[src/rtl/mux8_rr_collector.sv]
// Eight-channel round-robin collector: merges eight valid/ready streams into one
// registered output stream tagged with the 3-bit source channel index.
module mux8_rr_collector #(
    parameter int unsigned DW = 8
) (
    input  logic            clk_i,
    input  logic            rst_ni,
    input  logic [7:0]      in_valid_i,
    input  logic [8*DW-1:0] in_data_i,
    output logic [7:0]      in_ready_o,
    output logic            out_valid_o,
    output logic [2:0]      out_sel_o,
    output logic [DW-1:0]   out_data_o,
    input  logic            out_ready_i
);

    logic            out_valid_q, out_valid_d;
    logic [2:0]      out_sel_q, out_sel_d;
    logic [DW-1:0]   out_data_q, out_data_d;
    logic [2:0]      ptr_q, ptr_d;

    logic            load;
    logic            grant_valid;
    logic [2:0]      grant_idx;
    logic [DW-1:0]   ch_data [8];

    for (genvar i = 0; i < 8; i++) begin : g_unpack
        assign ch_data[i] = in_data_i[i*DW +: DW];
    end

    assign load = ~out_valid_q | out_ready_i;

    // Search starts at ptr_q and wraps, so the channel after the last grant has priority.
    always_comb begin
        logic [2:0] idx;
        grant_valid = 1'b0;
        grant_idx   = 3'd0;
        idx         = 3'd0;
        for (int k = 0; k < 8; k++) begin
            idx = ptr_q + 3'(k);
            if (!grant_valid && in_valid_i[idx]) begin
                grant_valid = 1'b1;
                grant_idx   = idx;
            end
        end
    end

    always_comb begin
        in_ready_o = 8'h00;
        if (rst_ni && load && grant_valid) begin
            in_ready_o = 8'b1 << grant_idx;
        end
    end

    always_comb begin
        out_valid_d = out_valid_q;
        out_sel_d   = out_sel_q;
        out_data_d  = out_data_q;
        ptr_d       = ptr_q;
        if (load) begin
            if (grant_valid) begin
                out_valid_d = 1'b1;
                out_sel_d   = grant_idx;
                out_data_d  = ch_data[grant_idx];
                ptr_d       = grant_idx + 3'd1;
            end else begin
                out_valid_d = 1'b0;
            end
        end
    end

    always_ff @(posedge clk_i) begin
        if (!rst_ni) begin
            out_valid_q <= 1'b0;
            out_sel_q   <= 3'd0;
            out_data_q  <= '0;
            ptr_q       <= 3'd0;
        end else begin
            out_valid_q <= out_valid_d;
            out_sel_q   <= out_sel_d;
            out_data_q  <= out_data_d;
            ptr_q       <= ptr_d;
        end
    end

    assign out_valid_o = out_valid_q;
    assign out_sel_o   = out_sel_q;
    assign out_data_o  = out_data_q;

endmodule

[config.mk]
export PLATFORM = asap7
export DESIGN_NAME = mux8_rr_collector
export DESIGN_NICKNAME = d
export VERILOG_FILES = /design/src/rtl/mux8_rr_collector.sv
export SDC_FILE = /design/constraint.sdc
export NUM_CORES = 1
export LEC_CHECK = 0
export ABC_AREA = 1
export BUFFER_PORTS_ARGS = -buffer_cell BUFx4_ASAP7_75t_R
export CORE_UTILIZATION = 40
export CORNER = TC
export CTS_BUF_LIST = BUFx8_ASAP7_75t_R
export CTS_CLUSTER_DIAMETER = 15
export DETAILED_ROUTE_END_ITERATION = 16
export PLACE_DENSITY = 0.61
export SETUP_SLACK_MARGIN = 15.0
export SLEW_MARGIN = 20
export SYNTH_ARGS = -nofsm -noshare
export SYNTH_HDL_FRONTEND = slang
export SYNTH_SLANG_ARGS = --single-unit
[constraint.sdc]
# times in ps, capacitances in fF
create_clock -name clk_i -period 573 [get_ports clk_i]
set_clock_uncertainty 10 [all_clocks]
set_input_delay 85.95 -clock clk_i [delete_from_list [all_inputs] [get_ports clk_i]]
set_output_delay 85.95 -clock clk_i [all_outputs]
set_load 0.5 [all_outputs]
==> results.md, run 1 <==
* R2R setup slack at 42 ps
* Tmin final at 564 ps
* Total CTS buffers at 3
* Arr. time, crit path at 468 ps
* Die area at 162 sq um
* Largest net degree at the start of global routing at 33
* Slew headroom at 49.0%
* DP Cell Count at 604
* Post-synthesis sequential area ratio at 9.47%
* H-tree depth at 1
* Die height at 12.7 um
* R2R cell count at 17
* DR pass1 iterations at 3
* Max-slew violation count at 0
* WS Path Type: reg2out
* Tightest Pin Transition at 163 ps
* Worst Path Max Fanout at 7
* Remaining DRCs at 0
* Share of cells above drive strength 1 at 36.9%
* CP Data Required Time at 477 ps
* Hold Crit Class: reg2reg
* Remaining antenna violation count at 0
* Synth unique cells at 32
* Grt ovf at 0
* TritonCTS Sinks at 15
* GRT Util Overall at 8.36%
* Worst Setup Start Kind: register
* First-pass GRT wire length at 1.81 mm
* Via count at 3934
* Cell Area, Synth at 46.2 sq um
* Mean instance size in the synthesized netlist at 0.106 sq um
* Hold Violations, Final at 0
* Syn-to-layout area delta at 32.8%
* Clk pin slew, worst setup/hold paths at 13 ps
* Initial detailed-routing violation count at 48
* Reg2reg start: ptr_q[0]
* Drt via density at 6.21
* Syn Inst Count at 437
* Share of the synthesized area in the top cell type at 18.2%
* Clock latency on the worst-skew pair at 43 ps
* Seq cells post-synth at 15
* Ys Warns at 1
* Detailed-route wire length per cell at 1.75 um
* CTS tree: done
* Final setup viols at 0
* Unrepaired setup endpoints after global routing: yes
* N_diodes at 0
* Final Cycle Share at 98.4%
* Fill cells at 615
* Root Driver: BUFx8
* Core area at 113 sq um
* Outcome: completed
* Hold-fix buffers, CTS at 0
* Peak Freq at 1.77 GHz
* Post-synth top area cell: AOI21x1
* End of the worst hold path: out_data_o[7]
* Vias in the first global route at 3904
* Post-Syn Nets at 512
* Top Ports at 95
* Floorplan row count at 39
* FF-to-FF End: out_data_o[4]
* Ranking of synthesized cells by area: AOI21x1 (18%), OAI21x1 (13%), NOR3x1 (12%), DFFHQNx1 (9.5%), NOR2x1 (9.1%)
* Min-Delay Path Depth at 2
* Port Buffers at 94
* Register area at 4.40 sq um
* Max-cap violations at 0
* Clock Tree Buf Depth at 2
* HPWL after DPL at 907 um
* Multi-input logic area at 35.8 sq um
* Commonest cells after routing, fill and taps aside: INVx1 (88), BUFx4 (86), AOI21x1 (72)
* Die Wd at 12.7 um
* Placer Congestion at 0.565
* Final net count at 631
* Commonest non-fill, non-tap cell in the layout: INVx1
* Setup crit end kind: output port
* Fin cells at 633
* Initial Util at 41.0%
* Drt total wl at 1.11 mm
* Hold path start: out_data_o[7]
-- flip-flops by register name, indices dropped and copies added, names as in the netlist --
signal	cells
out_data_o	8
out_sel_o	3
ptr_q	3
out_valid_o	1
-- cell usage after synthesis --
cell type	instances
NOR2x1	48
OR3x1	5
BUFx6f	3
NAND3x2	3
OA211x2	1
NAND2x1	26
INVx1	93
XOR2x2	4
OAI21x1	50
AND3x1	5
OR4x1	2
NOR2x2	5
AOI221x1	1
NAND3x1	4
OA21x2	10
BUFx5	1
XNOR2x2	2
BUFx12f	3
OR2x2	1
NOR3x1	35
INVx4	1
AO21x2	1
NOR3x2	1
BUFx3	3
INVx2	4
AND4x1	1
AOI21x1	72
AND2x2	9
DFFHQNx1	15
NAND2x2	4
AO21x1	11
BUFx2	13
-- metrics by stage --
| stage | instance area (sq um) | setup WS, ps | hold WS (ps) | utilization [%] | setup TNS [ps] |
|---|---|---|---|---|---|
| 6_report | 61.3 | 9.27 | 56.5 | 54.5 | 0 |
| 5_1_grt | 61.3 | -7.29 | 60.6 | 54.5 | -40.3 |
| 4_1_cts | 60.0 | 2.27 | 57.3 | 53.3 | 0 |
| 3_5_place_dp | 57.1 | 13.6 | 56.5 | 50.7 | 0 |
| 3_3_place_gp | 57.1 | 20.8 | 56.4 | 50.7 | 0 |
| 2_1_floorplan | 46.2 | 56.8 | 53.4 | - | 0 |
-- worst max-delay path by stage --
| stage | startpoint | end | slack (ps) |
|---|---|---|---|
| 5_1_grt | ptr_q[0] | in_ready_o[3] | -7 |
| 4_1_cts | ptr_q[0] | in_ready_o[3] | 2 |
| 3_3_place_gp | ptr_q[0] | in_ready_o[7] | 21 |
| 2_1_floorplan | ptr_q[1] | in_ready_o[0] | 57 |
| 3_5_place_dp | ptr_q[1] | in_ready_o[7] | 14 |
| 6_report | ptr_q[0] | in_ready_o[3] | 9 |
-- layer usage --
metal  share of wire, %  global-route usage (%)  wire (um)
M7                    0                       0          0
M6                    0                       0          0
M5                  3.9                    2.33         43
M4                  9.0                    2.21        100
M3                   47                    16.2        522
M2                   40                    20.0        442
-- repair_timing --
| item | in CTS | in global routing |
|---|---|---|
| gates resized for setup | 17 | 17 |
| gates cloned | 2 | 0 |
| setup endpoints to repair | 8 | 8 |
| pin swaps | 25 | 29 |
| setup buffers | 17 | 6 |
| hold endpoints to repair | 0 | 0 |
-- critical path, cell delays in order, from the launching register on --
cell	delay, ps
DFFHQNx2	66
BUFx6f	27
XOR2x2	43
OAI21x1	16
OAI21x1	20
NAND2x1	22
NAND2x2	19
INVx3	18
NOR3x2	21
NAND3x2	22
NOR2x2	19
AOI221x1	30
INVx2	13
OR3x2	43
NOR2x1	20
BUFx4f	20
-- layout make-up --
type                    instances  area share, %
multi-input cells             301           58.4
repair buffers                136           22.4
inverters                      98           7.32
flip-flops and latches         15           7.18
well taps                      78           3.71
clock buffers                   3          0.856
repair inverters                1         0.0951
clock inverters                 1         0.0713
-- logic make-up (layout without fill, tap and decap cells) --
group	Yosys count	count (layout)	synth area share, %
flops	15	15	9.47
xor+xnor	6	6	2.08
compound gates	146	146	36.0
simple gates	149	149	37.4
buf+inv	121	239	15.0
Power of run 1 is not shown: default switching activity piles up to over one toggle a cycle in this logic, so the estimate is an artifact.
==> inputs of run 2 (changes only) <==
Settings changed: GPL_ROUTABILITY_DRIVEN set to 0, SKIP_LAST_GASP set to 1.
Clock period 573 ps to 700 ps, I/O delays scaled along.
==> results.md, run 2 (synthesis results as in run 1) <==
* Outcome: completed
* Final instance area at 57.3 sq um (-6.5%)
* Worst Setup Start Kind: register
* Floorplan row count at 39 (unchanged)
* M3 usage at 14.9% (-1.3 points)
* Die height at 12.7 um (unchanged)
* Slew headroom at 39.0% (-10 points)
* Fill cells at 648 (+5.4%)
* First-pass GRT wire length at 1.73 mm (-4.5%)
* HPWL after DPL at 896 um (-1.2%)
* Remaining DRCs at 0 (unchanged)
* Drt via density at 6.21 (about the same)
* WS Path Type: reg2out
* Root Driver: BUFx8
* Hold-fix buffers, CTS at 0 (unchanged)
* Remaining antenna violation count at 0 (unchanged)
* Arr. time, crit path at 545 ps (+77 ps)
* Hold Crit Class: reg2reg
* Placed Area at 56.6 sq um (-0.97%)
* Port Buffers at 94 (unchanged)
* Core area at 113 sq um (unchanged)
* M2 Resource Use GR at 20.0% (+0.026 points)
* DR pass1 iterations at 3 (unchanged)
* Clk pin slew, worst setup/hold paths at 13 ps (about the same)
* M4 global-route usage at 1.85% (-0.36 points)
* Wire length on M2 at 455 um (+2.9%)
* Multi-input logic area at 34.9 sq um (-2.6%)
* N_diodes at 0 (unchanged)
* Setup crit end kind: output port
* CTS tree: done
* Register area at 4.39 sq um (-0.33%)
* Worst Path Max Fanout at 14 (+7)
* Via count at 3747 (-4.8%)
* Unrepaired setup endpoints after global routing: no
* Die area at 162 sq um (unchanged)
* Max-cap violations at 0 (unchanged)
* Initial Util at 41.0% (unchanged)
* Max FFs per register at 8 (unchanged)
* GRT Util Overall at 7.97% (-0.39 points)
* H-tree depth at 1 (unchanged)
* Commonest cells after routing, fill and taps aside: INVx1 (94), BUFx4 (94), AOI21x1 (72)
* M3 wire length at 481 um (-7.9%)
* Total CTS buffers at 3 (unchanged)
* Vias in the first global route at 3623 (-7.2%)
* Top Ports at 95 (unchanged)
* Initial detailed-routing violation count at 49 (+2.1%)
* Final net count at 601 (-4.8%)
* Grt ovf at 0 (unchanged)
* Final Core Density at 50.9% (-3.5 points)
* Final setup viols at 0 (unchanged)
* Clock Tree Buf Depth at 2 (unchanged)
* Max-slew violation count at 0 (unchanged)
* WL M4 at 85 um (-15%)
* CP Data Required Time at 585 ps (+108 ps)
* Setup TNS at 0 ps (unchanged)
* Clock latency on the worst-skew pair at 43 ps (about the same)
* TritonCTS Sinks at 15 (unchanged)
* Largest net degree at the start of global routing at 33 (unchanged)
* Grt peak-use layer: M2
* Syn-to-layout area delta at 24.2%
* Final Cycle Share at 94.3%
* Tightest Pin Transition at 195 ps (+31.9 ps)
* Drt total wl at 1.06 mm (-4.4%)
* Die Wd at 12.7 um (unchanged)
* Detailed-route wire length per cell at 1.76 um (+0.34%)
* Tmin final at 660 ps
* Peak Freq at 1.52 GHz
* Share of cells above drive strength 1 at 29.9% (-7.0 points)
* Hold Violations, Final at 0 (unchanged)
run 2: per-stage QoR:
step | cells | hold WS [ps] | setup slack, ps
after global placement | 597 | 56.7 | 79.2
after detailed placement | 597 | 56.9 | 73.0
after global routing | 603 | 59.5 | 18.1
after floorplan | 437 | 53.4 | 165
final | 603 | 56.9 | 40.1
after CTS | 601 | 57.9 | 23.5
run 2: critical path, stage by stage (launching register included):
cell,delay (ps)
DFFHQNx2,79
BUFx3,45
XNOR2x2,54
NAND2x1,15
AOI21x1,18
NOR2x1,26
NAND3x2,26
NOR3x2,24
NAND3x2,24
NOR2x2,20
AOI221x1,34
INVx3,31
OR3x1,52
NOR2x1,19
BUFx4,27
run 2: path summary, 6_finish.rpt:
| kind | end | start | slack (ps) | cells past startpoint |
|---|---|---|---|---|
| setup / recovery | in_ready_o[3] | ptr_q[0] | 40 | 14 |
| hold / removal | out_data_o[3] | out_data_o[3] | 57 | 2 |
| hold reg to reg | out_data_o[3] | out_data_o[3] | 57 | 2 |
| setup reg to reg | out_data_o[7] | ptr_q[0] | 114 | 16 |
run 2: cell type report:
| type | instances | area share, % |
|---|---|---|
| clock buffer | 3 | 0.915 |
| clock inverter | 1 | 0.0763 |
| inverter | 98 | 7.68 |
| multi-input combinational | 301 | 60.8 |
| sequential | 15 | 7.65 |
| tap | 78 | 3.97 |
| timing repair buffer | 107 | 18.9 |
run 2: per-layer routing:
metal  vias to the layer above  part of all wire, %
M7                           -                    0
M6                           0                    0
M5                           2                  3.6
M4                          44                  8.0
M3                         188                   45
M2                        1944                   43
M1                        1569                    -
run 2: what timing repair did:
item,in CTS,in global routing
endpoints found under the setup margin,0,4
endpoints found under the hold margin,0,0
gates resized for setup,0,2
setup buffers,0,2
Power of run 2 is left out for the same reason.
==> inputs of run 3 (changes only) <==
Settings changed: PLACE_DENSITY 0.61 to not set, SLEW_MARGIN 20 to 0.
==> results.md, run 3 (synthesis results as in run 1) <==
* Outcome: completed
* Syn-to-layout area delta at 23.6%
* Via count at 3704 (-1.1%)
* Fill cells at 638 (-1.5%)
* Drt total wl at 1.04 mm (-1.8%)
* Detailed-route wire length per cell at 1.73 um (-1.5%)
* CP Buf/Inv Count at 4 (+1)
* Final net count at 599 (-0.33%)
* Share of cells above drive strength 1 at 29.8% (-0.077 points)
* Hold Violations, Final at 0 (unchanged)
* Max FFs per register at 8 (unchanged)
* Hold-fix buffers, CTS at 0 (unchanged)
* Worst path top cell family by delay: simple AND/OR/NAND/NOR gates
* Hold Crit Class: reg2reg
* Port Buffers at 94 (unchanged)
* Die area at 162 sq um (unchanged)
* Final setup viols at 0 (unchanged)
* Pre-CTS WS at 77.6 ps (+4.65 ps)
* Total CTS buffers at 3 (unchanged)
* Worst path cell trace: BUFx3 > XOR2x2 > OAI21x1 > OAI21x1 > NAND2x1 > NAND2x2 > INVx2 > NOR3x2 > NAND3x2 > NOR2x2 > AOI221x1 > BUFx3 > OR3x1 > NOR2x1 > BUFx4
* Grt ovf at 0 (unchanged)
* CTS tree: done
* Worst setup margin at 31.2 ps (-8.89 ps)
* Drt via density at 6.16 (-0.82%)
* Setup bufs post-CTS at 0 (unchanged)
* Root Driver: BUFx8
* Min-Delay Path Depth at 2 (unchanged)
* N_diodes at 0 (unchanged)
* DR pass1 iterations at 3 (unchanged)
* CP Data Required Time at 585 ps (about the same)
* Tightest Pin Transition at 159 ps (-36.1 ps)
* Top Ports at 95 (unchanged)
* Worst Path Max Fanout at 13 (-1)
* Remaining antenna violation count at 0 (unchanged)
* Remaining DRCs at 0 (unchanged)
* Clk pin slew, worst setup/hold paths at 14 ps (about the same)
* Post_cts resized at 0 (unchanged)
* Fin cells at 601 (-0.33%)
* Arr. time, crit path at 554 ps (+9 ps)
* WS Path Type: reg2out
* DP Cell Count at 597 (unchanged)
* Slowest CP cell: DFFHQNx2
* HPWL after DPL at 887 um (-1.0%)
* R2R cell count at 16 (unchanged)
* Commonest cells after routing, fill and taps aside: BUFx4 (94), INVx1 (93), AOI21x1 (72)
* Peak Freq at 1.50 GHz (-1.3%)
* Vias in the first global route at 3720 (+2.7%)
* GRT Util Overall at 7.95% (-0.016 points)
* Slew headroom at 50.3% (+11 points)
* Final Cycle Share at 95.5% (+1.3 points)
* Commonest non-fill, non-tap cell in the layout: BUFx4
* Setup crit end kind: output port
* H-tree depth at 1 (unchanged)
* Max-slew violation count at 0 (unchanged)
* Floorplan row count at 39 (unchanged)
* WP depth at 15 (+1)
* Clock latency on the worst-skew pair at 44 ps (about the same)
* Initial Util at 41.0% (unchanged)
* Die Wd at 12.7 um (unchanged)
* Setup TNS at 0 ps (unchanged)
* Unrepaired setup endpoints after global routing: no
* Clock Tree Buf Depth at 2 (unchanged)
* Die height at 12.7 um (unchanged)
* Max-cap violations at 0 (unchanged)
* Core area at 113 sq um (unchanged)
* Largest net degree at the start of global routing at 33 (unchanged)
* Max stage delay on crit path at 78 ps (about the same)
* TritonCTS Sinks at 15 (unchanged)
* Tmin final at 669 ps (+8.89 ps)
* First-pass GRT wire length at 1.74 mm (+0.69%)
* Worst Setup Start Kind: register
* Initial detailed-routing violation count at 59 (+20%)
==> run 3: changes by cell type in the layout (fill, tap and decap cells not counted), sizes merged <==
cell | before | now
BUF | 110 | 108
==> run 3: worst register-to-register path, stage by stage, from the launching register on <==
cell and delay [ps]:
DFFHQNx2 78, BUFx3 46, XOR2x2 61, OAI21x1 25, NAND2x1 25, NOR2x1 20
NOR2x2 23, INVx1 26, NOR2x1 23, NAND3x1 17, NAND2x2 18, BUFx3 75
NOR3x1 45, OAI21x1 22, AOI21x1 18, NOR2x1 19, AOI21x1 11
==> run 3: area by class of cell <==
class	count	area, sq um	share of cell area, %
flip-flops and latches	15	4.39	7.69
repair buffers	105	10.6	18.5
multi-input cells	301	34.9	61.1
clock buffers	3	0.525	0.920
inverters	98	4.39	7.69
well taps	78	2.27	3.99
clock inverters	1	0.0583	0.102
==> run 3: per-layer routing <==
metal  track usage [%]  vias to the layer above  routed length [um]
M1                   -                     1565                   -
M6                   0                        0                   0
M2                19.6                     1933                 448
M5                2.38                        0                  45
M7                   0                        -                   0
M3                14.3                      162                 451
M4                2.65                       44                  95
==> run 3: final timing paths <==
path | end | from | slack (ps)
min reg2reg | out_data_o[6] | out_data_o[6] | 57
min | out_data_o[6] | out_data_o[6] | 57
max | in_ready_o[7] | ptr_q[0] | 31
max reg2reg | out_data_o[5] | ptr_q[0] | 134
==> run 3: stage by stage <==
step	cell area [sq um]	hold WS, ps	util, %
floorplan	46.2	53.4	-
global placement	56.5	55.5	50.1
detailed placement	56.5	56.3	50.1
CTS	57.0	56.5	50.7
global route	57.1	58.6	50.7
finish	57.1	57.2	50.7
Power of run 3 is left out for the same reason.
